===== config.mk =====
export PLATFORM = asap7
export DESIGN_NAME = date_counter
export DESIGN_NICKNAME = d
export VERILOG_FILES = /design/src/rtl/date_counter.sv
export SDC_FILE = /design/constraint.sdc
export NUM_CORES = 1
export LEC_CHECK = 0
export CAP_MARGIN = 20
export CORE_UTILIZATION = 50
export CORNER = WC
export DETAILED_ROUTE_END_ITERATION = 12
export DONT_BUFFER_PORTS = 1
export HOLD_SLACK_MARGIN = 2.0
export PLACE_DENSITY = 0.68
export SYNTH_ARGS = -nofsm -noshare
export SYNTH_HDL_FRONTEND = slang
export SYNTH_SLANG_ARGS = --single-unit

===== constraint.sdc =====
# times in ps, capacitances in fF
create_clock -name clk_1Hz -period 690 [get_ports clk_1Hz]
set_input_delay 34.5 -clock clk_1Hz [delete_from_list [all_inputs] [get_ports clk_1Hz]]
set_output_delay 34.5 -clock clk_1Hz [all_outputs]
set_load 1 [all_outputs]

===== src/rtl/date_counter.sv =====
// Calendar stage (day/month/year) with leap handling; define DATE_GREGORIAN_CENTURY_EN for the full %100/%400 century rule.
// Latency 1: fields and carry_out register on the edge that samples carry_in or detects an up/down edge.
// No backpressure: carry_in arriving while adjusting or with en_1 low is dropped, never queued.
module date_counter (
  input  logic        clk_1Hz,
  input  logic        rst_n,
  input  logic        en_1,
  input  logic        carry_in,
  input  logic [2:0]  select_item,
  input  logic        up,
  input  logic        down,
  output logic [4:0]  day_bin,
  output logic [3:0]  month_bin,
  output logic [13:0] year_bin,
  output logic        carry_out
);

  localparam logic [2:0]  SELECT_DAY   = 3'b011;
  localparam logic [2:0]  SELECT_MONTH = 3'b100;
  localparam logic [2:0]  SELECT_YEAR  = 3'b101;
  localparam logic [13:0] YEAR_RESET   = 14'd2000;
  localparam logic [13:0] YEAR_MAX     = 14'd9999;

  function automatic logic is_leap(input logic [13:0] y);
`ifdef DATE_GREGORIAN_CENTURY_EN
    return ((y[1:0] == 2'b00) && ((y % 14'd100) != 14'd0)) || ((y % 14'd400) == 14'd0);
`else
    return (y[1:0] == 2'b00);
`endif
  endfunction

  function automatic logic [4:0] days_in_month(input logic [3:0] m, input logic [13:0] y);
    logic [4:0] d;
    case (m)
      4'd4, 4'd6, 4'd9, 4'd11: d = 5'd30;
      4'd2:                    d = is_leap(y) ? 5'd29 : 5'd28;
      default:                 d = 5'd31;
    endcase
    return d;
  endfunction

  function automatic logic [4:0] clamp_day(input logic [4:0] d, input logic [4:0] lim);
    return (d > lim) ? lim : d;
  endfunction

  logic        up_q;
  logic        down_q;
  logic        up_p;
  logic        down_p;
  logic        step_up;
  logic        step_dn;
  logic        adjust_mode;
  logic [4:0]  cur_dim;
  logic [4:0]  day_n;
  logic [3:0]  month_n;
  logic [13:0] year_n;
  logic        carry_n;

  assign up_p        = up & ~up_q;
  assign down_p      = down & ~down_q;
  // Simultaneous up and down edges cancel out.
  assign step_up     = up_p & ~down_p;
  assign step_dn     = down_p & ~up_p;
  assign adjust_mode = (select_item == SELECT_DAY) || (select_item == SELECT_MONTH) ||
                       (select_item == SELECT_YEAR);
  assign cur_dim     = days_in_month(month_bin, year_bin);

  always_comb begin
    day_n   = day_bin;
    month_n = month_bin;
    year_n  = year_bin;
    carry_n = 1'b0;
    if (adjust_mode) begin
      case (select_item)
        SELECT_DAY: begin
          if (step_up)
            day_n = (day_bin >= cur_dim) ? 5'd1 : day_bin + 5'd1;
          else if (step_dn)
            day_n = (day_bin <= 5'd1) ? cur_dim : day_bin - 5'd1;
        end
        SELECT_MONTH: begin
          if (step_up)
            month_n = (month_bin >= 4'd12) ? 4'd1 : month_bin + 4'd1;
          else if (step_dn)
            month_n = (month_bin <= 4'd1) ? 4'd12 : month_bin - 4'd1;
          day_n = clamp_day(day_bin, days_in_month(month_n, year_bin));
        end
        SELECT_YEAR: begin
          if (step_up)
            year_n = (year_bin >= YEAR_MAX) ? 14'd0 : year_bin + 14'd1;
          else if (step_dn)
            year_n = (year_bin == 14'd0) ? YEAR_MAX : year_bin - 14'd1;
          day_n = clamp_day(day_bin, days_in_month(month_bin, year_n));
        end
        default: ;
      endcase
    end else if (en_1 && carry_in) begin
      if (day_bin < cur_dim) begin
        day_n = day_bin + 5'd1;
      end else if (month_bin < 4'd12) begin
        day_n   = 5'd1;
        month_n = month_bin + 4'd1;
      end else begin
        day_n   = 5'd1;
        month_n = 4'd1;
        if (year_bin >= YEAR_MAX) begin
          year_n  = 14'd0;
          carry_n = 1'b1;
        end else begin
          year_n = year_bin + 14'd1;
        end
      end
    end
  end

  always_ff @(posedge clk_1Hz) begin
    if (!rst_n) begin
      day_bin   <= 5'd1;
      month_bin <= 4'd1;
      year_bin  <= YEAR_RESET;
      carry_out <= 1'b0;
      up_q      <= 1'b0;
      down_q    <= 1'b0;
    end else begin
      day_bin   <= day_n;
      month_bin <= month_n;
      year_bin  <= year_n;
      carry_out <= carry_n;
      up_q      <= up;
      down_q    <= down;
    end
  end

endmodule


* Word level (Yosys, flattened, before mapping) *
Cells that the tools add are included.

cells by class
  add/sub/neg operators = 6
  magnitude comparators = 9
  equal/unequal tests = 22
  multiplexer cells = 42
  bitwise operators = 10
  reductions and logical operators = 14

operator list
  operator               count
  $mux 14                11
  $mux 5                 13
  $mux 4                 11
  $eq 4x3->1 const B     4
  $eq 4x4->1 const B     4
  $pmux 5 s3             1
  $add 14x1->14 const B  1
  $ge 14x14->1 const B   1
  $logic_not 14->1       1
  $sub 14x1->14 const B  1
  $pmux 2 s2             3
  $gt 5x5->1             2
  $reduce_and 5->1       2
  $eq 4x2->1 const B     2
  $reduce_or 4->1        2
  $eq 3x3->1 const B     2
  $ne 3x2->1 const B     2
  $not 1->1              6
  $add 5x1->5 const B    1
  $ge 5x5->1             1
  $le 5x1->1 const B     1
  $lt 5x5->1             1
  $reduce_or 5->1        1
  $sub 5x1->5 const B    1
  other kinds (19)       28

word-level totals
  register bits after elaboration = 26
  output and inout bits = 24

* Longest topological paths before layout *
Gate-level depths: netlist of the first run.

  word-level depth = 17
  gate-level depth with buffers = 11

* Worst setup path before layout of the first run *
No wires, ideal clock.

  path type = register to register
  start = register month_bin[0]
  end = register year_bin[7]
  setup time = 29.8 ps
  arrival time = 506.8 ps
  required time = 660.2 ps
  slack = 153.4 ps
  stages on the path, launching flop included = 11
  buffers on the path = 3
  cells stage by stage = DFFHQNx1 > BUFx2 > NAND2x1 > AO21x1 > AO32x1 > AOI211x1 > OA211x2 > BUFx3 > BUFx3 > OA211x2 > OAI21x1

between the ends
  longest elaborated chain between the ends = 6

ends and longest elaborated chain
  element                                   line  text
  start: declaration                        13    output logic [3:0] month_bin,
  start signal: assignment                  126   month_bin <= month_n;
  $eq 4x3->1 or $eq 4x4->1 (tied branches)  34    case (m)
  $reduce_or 4->1                           34
  $pmux 2 s2                                34
  $lt 5x5->1                                98    if (day_bin < cur_dim) begin
  $ne 2x2->1 (no source line)               -
  $reduce_and 5->1 (no source line) (*)     -
  end signal: assignment                    127   year_bin <= year_n;
  end: declaration                          14    output logic [13:0] year_bin,

Every way passes the cells marked *; elsewhere a longest branch is shown, timed or not.
A chain may end at the register's enable or synchronous reset.

* Worst setup path after layout of the first run *
  start = register year_bin[1]
  end = register day_bin[4]

between the ends
  longest elaborated chain between the ends = 14

ends and longest elaborated chain
  element                                            line  text
  $sub 14x1->14 or $logic_not 14->1 (tied branches)  92    year_n = (year_bin == 14'd0) ? YEAR_MAX : year_bin - 14'd1;
  $mux 14                                            92
  $mux 14                                            91    else if (step_dn)
  $mux 14                                            89    if (step_up)
  $mux 14                                            74    case (select_item)
  $mux 14                                            73    if (adjust_mode) begin
  $logic_not 2->1                                    28    return (y[1:0] == 2'b00);
  $mux 1                                             36    4'd2: d = is_leap(y) ? 5'd29 : 5'd28;
  $pmux 2 s2                                         34
  $mux 5                                             74
  $mux 5                                             73
  $gt 5x5->1                                         43    return (d > lim) ? lim : d;
  $ne 3x2->1 (no source line)                        -
  $reduce_and 5->1 (no source line)                  -
  end signal: assignment                             125   day_bin <= day_n;
  end: declaration                                   12    output logic [4:0] day_bin,

Several ways; a longest one is shown, not always the timed one. The select of a mux whose other input is x is not followed.

==> impl_metrics.ini, run 1 <==
[routing]
drtIter0Drc = 112
drt_wl_total_um = 921
drtPass1Iterations = 4
wl_m4_um = 103
vias_per_cell = 8.05
wl_per_cell_um = 2.19
drc_errors = 0
vias = 3388
wl_m2_um = 347
top_layer_used = M5
dr_wl_m3_um = 450
ant_nets = 0

[placement]
place_hpwl_um = 676
placement.io_buffers = 0
dp.cells = 408
gp_congestion = 0.538

[clocking]
cts.root.buffer_cell = BUFx2
clock_sinks = 26
htree_levels = 1
clock_latency_ps = 80
cts_tree = done
cts_hold_buf = 9
post_cts_resized = 0
cts_buffers = 3
clk_pin_slew_ps = 76
postCtsSetupBuffers = 0
clockBufferDepth = 2

[yosys]
ys_seq_area_frac = 0.184
synth_most_common_cell = INVx1
netlist_instances = 365
async_flop_share = 0
syn_area_per_cell_um2 = 0.113
yosysTopAreaCell = DFFHQNx1
yosys-top-cells-count = INVx1 (36), AO21x1 (34), AND2x2 (33), DFFHQNx1 (26), OA211x2 (22)
synth_top_area_share = 0.184
ys_warn_count = 1
netlist_top_cells_area = DFFHQNx1 (18%), AO21x1 (7.2%), AND2x2 (7.0%)
synth_area_um2 = 41.1
synth_cell_types = 40
ys_seq_elements = 26
syn-num-nets = 374
yosys_most_used_dff = DFFHQNx1

[critical_path]
cp-end-kind = flip-flop
critical_path_class = flip-flop to flip-flop
r2r_start = year_bin[1]
cp.arrival_ps = 669
cp_data_required_time_ps = 754
cp_max_fo = 9
crit_start = year_bin[1]
startpoint_type = flip-flop

[global_route]
grt_overflow = 0
grt_pass1_wl_mm = 1.47
grt_max_degree = 19
grt_usage = 0.0901
grt_pass1_vias = 3038

[sta]
relSlewSlack = 0.416
fmax_mhz = 1650
finClkSkew_ps = 7.37
hold_viol = 0
rsz0062_at_grt = no
setup_viol_count_final = 0
timing.setup.tns_ps = 0
min_period_over_period = 0.877
final_max_slew_viol_count = 0
period_needed_ps = 605
worstMarginPinSlew_ps = 187

[power_and_ir_drop]
p_leak_uw = 0.512
power.density_nw_per_um2 = 2330
irDropWorstVdd_v = 0.000831

[finish]
final_core_util = 0.525
num_antenna_cells = 0
nets = 365
nFillCells = 437
area.growth.synth_to_final_pct = 2.62
stdcell_count = 421
drive_gt1_frac = 0.338

[die]
fp.dieW_um = 11.1
rows = 33
core_area_um2 = 80.4
io_pins = 33
dieArea_um2 = 123
initial_core_util = 0.512
die_y_um = 11.1

[hold_path]
worstHoldPathType = input pin to flip-flop
hold_start = rst_n

[run_status]
status = finished, final reports clean

[job]
maxCapViolations = 0
==> cell families after synthesis <==
logic type / after synthesis / share of synthesized area
AND/OR/NAND/NOR: 129 / 0.287
AO/OA/AOI/OAI: 131 / 0.380
flip-flops: 26 / 0.184
XOR/XNOR: 14 / 0.0550
buffers and inverters: 65 / 0.0933
==> report_power, final <==
| part | switching (uW) | leakage, uW | total [uW] | internal, uW |
|---|---|---|---|---|
| combinational | 20.0 | 0.433 | 39.1 | 18.6 |
| sequential | 3.97 | 0.0749 | 41.9 | 37.8 |
| clock | 11.7 | 0.00471 | 17.3 | 5.59 |
==> area by class of cell <==
type | count | area, um2 | share of cell area
Multi-Input combinational cell | 274 | 29.7 | 0.704
Sequential cell | 26 | 7.58 | 0.180
Tap cell | 66 | 1.92 | 0.0456
Inverter | 38 | 1.71 | 0.0404
Timing Repair Buffer | 13 | 0.948 | 0.0225
Clock buffer | 4 | 0.335 | 0.00795
==> placed cells by master (no fill, tap or decap), drive strengths merged, types with 7 or more instances in the layout <==
| cell | count |
|---|---|
| OA211 | 22 |
| AO21 | 34 |
| BUF | 17 |
| OR3 | 16 |
| AO32 | 11 |
| AND2 | 34 |
| OAI21 | 13 |
| DFFHQN | 26 |
| NOR2 | 16 |
| NAND2 | 18 |
| AND3 | 20 |
| AOI21 | 7 |
| OR4 | 9 |
| AO221 | 8 |
| INV | 38 |
| XNOR2 | 13 |
| OA21 | 15 |
==> worst max-delay path: stages (launching register included) <==
cell and delay [ps]:
DFFHQNx1 134, OR4x2 99, AND4x1 39, OAI22x1 40, AO221x1 66, AO21x1 36
AOI221x1 64, OA211x2 87, AOI211x1 22
==> state kept, by name, indices dropped and copies added, names as in the netlist <==
register / cells
month_bin: 4
carry_out: 1
down_q: 1
year_bin: 14
up_q: 1
day_bin: 5
==> metal layers <==
layer / track usage / up-vias
M3: 0.185 / 251
M6: 0 / 0
M4: 0.0181 / 19
M2: 0.216 / 1812
M1: - / 1306
M5: 0.0157 / 0
M7: 0 / -
==> metrics by stage <==
stage                     total power [uW]  hold WS (ps)  area, um2  setup WS, ps
final                                 98.3          11.6       42.2          84.9
after detailed placement              80.8          31.3       41.2           101
after global placement                80.7          31.8       41.2          99.6
after global routing                   101          11.1       42.2          70.8
after CTS                             97.7          12.6       42.2          90.6
after floorplan                       78.9          45.5       41.1           153
==> worst paths after layout <==
kind / to / slack (ps) / cells past startpoint
hold reg to reg: year_bin[7] / 100 / 1
setup reg to reg: day_bin[4] / 85 / 8
setup / recovery: day_bin[4] / 85 / 8
hold / removal: year_bin[12] / 12 / 2
(Power assumes the default switching activity.)
==> run 2: changes to the inputs <==
- ABC_AREA: default -> 1
==> impl_metrics.ini, run 2 <==
[sta]
min_period_over_period = 0.917
worst_slack_ps = 57.5
finClkSkew_ps = 7.21
fmax_mhz = 1580
setup_viol_count_final = 0
relSlewSlack = 0.362
timing.setup.tns_ps = 0
period_needed_ps = 633
rsz0062_at_grt = no
worstMarginPinSlew_ps = 204
hold_viol = 0
final_max_slew_viol_count = 0
timing.hold.ws_ps = 5.70

[clocking]
clock_latency_ps = 75
clk_pin_slew_ps = 67
htree_levels = 1
clock_sinks = 26
cts.root.buffer_cell = BUFx2
clockBufferDepth = 2
cts_tree = done
cts_buffers = 3
postCtsSetupBuffers = 0

[finish]
regMostFlops = year_bin
nFillCells = 455
drive_gt1_frac = 0.199
area.growth.synth_to_final_pct = 4.16
layout_common_cells = NAND2x1 (56), NOR2x1 (55), INVx1 (53)
num_antenna_cells = 0
nets = 408
stdcell_count = 463
regArea_um2 = 7.58
final_common_cell = NAND2x1
multi_input_comb_area_um2 = 31.1
reg.largest.list = year_bin x14, day_bin x5, month_bin x4
largest_reg_flops = 14

[die]
die_y_um = 11.2
fp.dieW_um = 11.2
core_area_um2 = 81.8
rows = 33
io_pins = 33
initial_core_util = 0.522
dieArea_um2 = 126

[yosys]
synth_area_um2 = 42.7
netlist_instances = 394
yosysTopAreaCell = DFFHQNx1
async_flop_share = 0
synth_top_area_share = 0.177
yosys_most_used_dff = DFFHQNx1
syn-num-nets = 403
ys_warn_count = 1
ys_seq_area_frac = 0.177
ys_seq_elements = 26
netlist_top_cells_area = DFFHQNx1 (18%), NAND2x1 (11%), NOR2x1 (11%)
synth_most_common_cell = NAND2x1
yosys-top-cells-count = NAND2x1 (56), NOR2x1 (55), INVx1 (53), OAI21x1 (31), AOI21x1 (29)
synth_cell_types = 36
syn_area_per_cell_um2 = 0.108

[critical_path]
worst_path_max_delay_cell = DFFHQNx1
cp_common_cell = NAND2x1
crit_chain = AND4x2 -> INVx2 -> NAND2x1 -> AND3x1 -> INVx1 -> OAI21x1 -> AO21x2 -> NAND2x2 -> NOR2x2 -> INVx4 -> NAND2x1 -> AOI21x1
cp_num_buf_inv = 3
cp_max_fo = 18
cp-end-kind = flip-flop
critical_path_class = flip-flop to flip-flop
cp_data_required_time_ps = 763
cp.arrival_ps = 705
startpoint_type = flip-flop
cp_top_family = simple AND/OR/NAND/NOR gates
critPathMaxStageDelay_ps = 156
rrSetupSlack_ps = 57

[global_route]
grt_pass1_vias = 2947
grt_usage = 0.0830
grt_pass1_wl_mm = 1.37
grt_overflow = 0
grt_max_degree = 19

[routing]
vias_per_cell = 6.80
wl_m4_um = 73
wl_m2_um = 305
vias = 3150
ant_nets = 0
drt_wl_total_um = 838
wl_per_cell_um = 1.81
drtPass1Iterations = 4
drtIter0Drc = 77
dr_wl_m3_um = 436
drc_errors = 0

[power_and_ir_drop]
p_total_uw = 108
power.density_nw_per_um2 = 2430
p_leak_uw = 0.502
irDropWorstVdd_v = 0.000607

[job]
maxCapViolations = 0

[placement]
placement.io_buffers = 0
dpl_worst_slack_ps = 72.3
place_hpwl_um = 668
gp_congestion = 0.524
dp.cells = 451

[run_status]
status = finished, final reports clean

[hold_path]
worstHoldPathType = input pin to flip-flop
## run 2: cell types whose count changed in the layout (fill, tap and decap cells not counted), moves of 8 or more
cell,previous run,this run
AND2x2,33,18
AO21x1,34,19
AO32x1,11,3
AOI21x1,7,29
INVx1,36,53
NAND2x1,17,56
NAND3x1,1,9
NOR2x1,16,55
OA211x2,22,3
OAI21x1,13,31
OR3x1,16,8
XNOR2x2,12,2
XOR2x2,1,17
## run 2: worst paths after layout
check	start	to	cells after the start
max reg2reg	month_bin[0]	year_bin[5]	12
max	month_bin[0]	year_bin[5]	12
min reg2reg	year_bin[7]	year_bin[7]	1
min	select_item[0]	day_bin[0]	5
## run 2: what timing repair did
item                                   4_1_cts  5_1_grt
gates resized for setup                      0        0
hold buffers                                 5        4
endpoints found under the hold margin       14        3
## run 2: where the power goes
group	switching, uW	internal (uW)	total [uW]
Clock	10.2	3.55	13.8
Combinational	30.6	21.5	52.5
Sequential	3.95	38.0	42.0
## run 2: worst reg2reg max path, stage by stage (launching register included)
cell and delay (ps):
DFFHQNx1 156, AND4x2 93, INVx2 23, NAND2x1 18
AND3x1 46, INVx1 18, OAI21x1 32, AO21x2 47
NAND2x2 23, NOR2x2 77, INVx4 50, NAND2x1 30
AOI21x1 18
## run 2: final cells by class
class	instances	area share
sequential	26	0.170
timing repair buffer	11	0.0180
inverter	61	0.0658
clock buffer	3	0.00491
multi-input combinational	296	0.698
tap	66	0.0432
## run 2: kinds of logic after synthesis
kind of cell	Yosys count	synth area share
compound gates	104	0.274
buf+inv	72	0.0959
xor+xnor	19	0.0713
simple gates	173	0.381
flops	26	0.177
## run 2: per-stage QoR
stage | util | instance area [um2]
after floorplan | - | 42.7
after global placement | 0.534 | 43.6
after detailed placement | 0.534 | 43.6
after CTS | 0.541 | 44.2
after global routing | 0.544 | 44.5
final | 0.544 | 44.5
## run 2: metal layers
layer  GRT usage  vias up  share of wire
M7             0        -              0
M6             0        0              0
M5        0.0181        0          0.027
M4        0.0113       20          0.087
M3         0.181      172           0.52
M2         0.188     1670           0.36
M1             -     1288              -
==> run 3: changes to the inputs <==
- clock period: 690 -> 675 ps (I/O delays scaled with it)
==> impl_metrics.ini, run 3 (same netlist as run 2, synthesis figures left out) <==
[hold_path]
hold_start = select_item[0]
min_path_cells = 5
worstHoldPathType = input pin to flip-flop
min_to = day_bin[0]

[die]
io_pins = 33
dieArea_um2 = 126
initial_core_util = 0.522
die_y_um = 11.2
rows = 33
fp.dieW_um = 11.2
core_area_um2 = 81.8

[critical_path]
cp_max_fo = 16
cp_data_required_time_ps = 749
crit_chain = INVx8 -> AND4x2 -> INVx2 -> NAND2x1 -> AND3x1 -> INVx1 -> OAI21x1 -> AO21x2 -> NAND2x2 -> NOR2x2 -> INVx4 -> NAND2x1 -> AOI21x1
crit_start = month_bin[1]
cp.arrival_ps = 702
r2r_cells = 13
r2r_start = month_bin[1]
cp_top_family = simple AND/OR/NAND/NOR gates
critPathMaxStageDelay_ps = 148
cp_common_cell = NAND2x1
rrSetupSlack_ps = 47
cp-end-kind = flip-flop
rr_endpoint = year_bin[5]
startpoint_type = flip-flop
critical_path_class = flip-flop to flip-flop
cp_num_buf_inv = 4
worst_path_max_delay_cell = DFFHQNx1

[sta]
min_period_over_period = 0.931
relSlewSlack = 0.326
finClkSkew_ps = 6.98
timing.setup.tns_ps = 0
period_needed_ps = 628
fmax_mhz = 1590
timing.hold.ws_ps = 6.03
final_max_slew_viol_count = 0
rsz0062_at_grt = no
hold_viol = 0
setup_viol_count_final = 0
worstMarginPinSlew_ps = 216

[routing]
drtPass1Iterations = 4
vias_per_cell = 6.76
dr_wl_m3_um = 431
top_layer_used = M5
drt_wl_total_um = 843
ant_nets = 0
wl_m2_um = 324
wl_m4_um = 65
drtIter0Drc = 89
drc_errors = 0
vias = 3148
wl_per_cell_um = 1.81

[finish]
num_antenna_cells = 0
drive_gt1_frac = 0.205
nets = 411
area.growth.synth_to_final_pct = 4.67
layout_common_cells = NAND2x1 (56), NOR2x1 (55), INVx1 (53)
final_common_cell = NAND2x1
nFillCells = 489
regMostFlops = year_bin
final_core_util = 0.547
reg.largest.list = year_bin x14, day_bin x5, month_bin x4
multi_input_comb_area_um2 = 31.1
regArea_um2 = 7.58
largest_reg_flops = 14

[clocking]
clock_sinks = 26
htree_levels = 1
cts_buffers = 3
cts_tree = done
clockBufferDepth = 2
clk_pin_slew_ps = 67
cts.root.buffer_cell = BUFx2
post_cts_resized = 0
clock_latency_ps = 76

[power_and_ir_drop]
power.density_nw_per_um2 = 2480
irDropWorstVdd_v = 0.000553
p_leak_uw = 0.506

[global_route]
grt_usage = 0.0831
grt_max_degree = 17
grt_overflow = 0
grt_pass1_wl_mm = 1.38
grt_pass1_vias = 2970

[placement]
place_hpwl_um = 675
gp_congestion = 0.513
placement.io_buffers = 0

[job]
maxCapViolations = 0

[run_status]
status = finished, final reports clean
[run 3: cell type report]
type / instances / share of cell area
Inverter: 61 / 0.0655
Clock buffer: 3 / 0.00489
Sequential cell: 26 / 0.169
Timing Repair Buffer: 14 / 0.0228
Tap cell: 66 / 0.0430
Multi-Input combinational cell: 296 / 0.694
[run 3: stage by stage]
step	instances	total power, uW	cell area (um2)	setup WS, ps
2_1_floorplan	394	93.1	42.7	134
3_3_place_gp	454	96.9	43.9	63.1
3_5_place_dp	454	97.1	43.9	57.7
4_1_cts	465	111	44.7	47.1
5_1_grt	466	116	44.7	23.0
6_report	466	111	44.7	46.7
[run 3: per-layer routing]
metal,up-vias,track usage
M6,0,0
M4,21,0.0132
M3,137,0.184
M7,-,0
M5,0,0.0191
M2,1696,0.182
M1,1294,-
[run 3: worst max path at each step]
stage | endpoint | depth (start not counted) | slack (ps)
after floorplan | day_bin[1] | 14 | 134
after detailed placement | year_bin[9] | 13 | 58
final | year_bin[5] | 13 | 47
after global placement | year_bin[9] | 13 | 63
after CTS | year_bin[5] | 13 | 47
after global routing | day_bin[2] | 12 | 23
[run 3: worst reg2reg max path, delay by kind of cell, from the launching register on]
family	cells	stage delay, ps
AO/OA/AOI/OAI	3	102
buffers and inverters	4	116
AND/OR/NAND/NOR	6	260
flip-flops	1	148
[run 3: report_power, final]
group	leakage, uW	internal (uW)	switching [uW]
clock network	0.00283	3.62	10.6
logic	0.429	22.2	31.5
registers	0.0749	38.9	3.87
[run 3: timing repair]
action	4_1_cts	5_1_grt
endpoints found under the hold margin	14	1
hold buffers	8	1
setup buffers	0	0
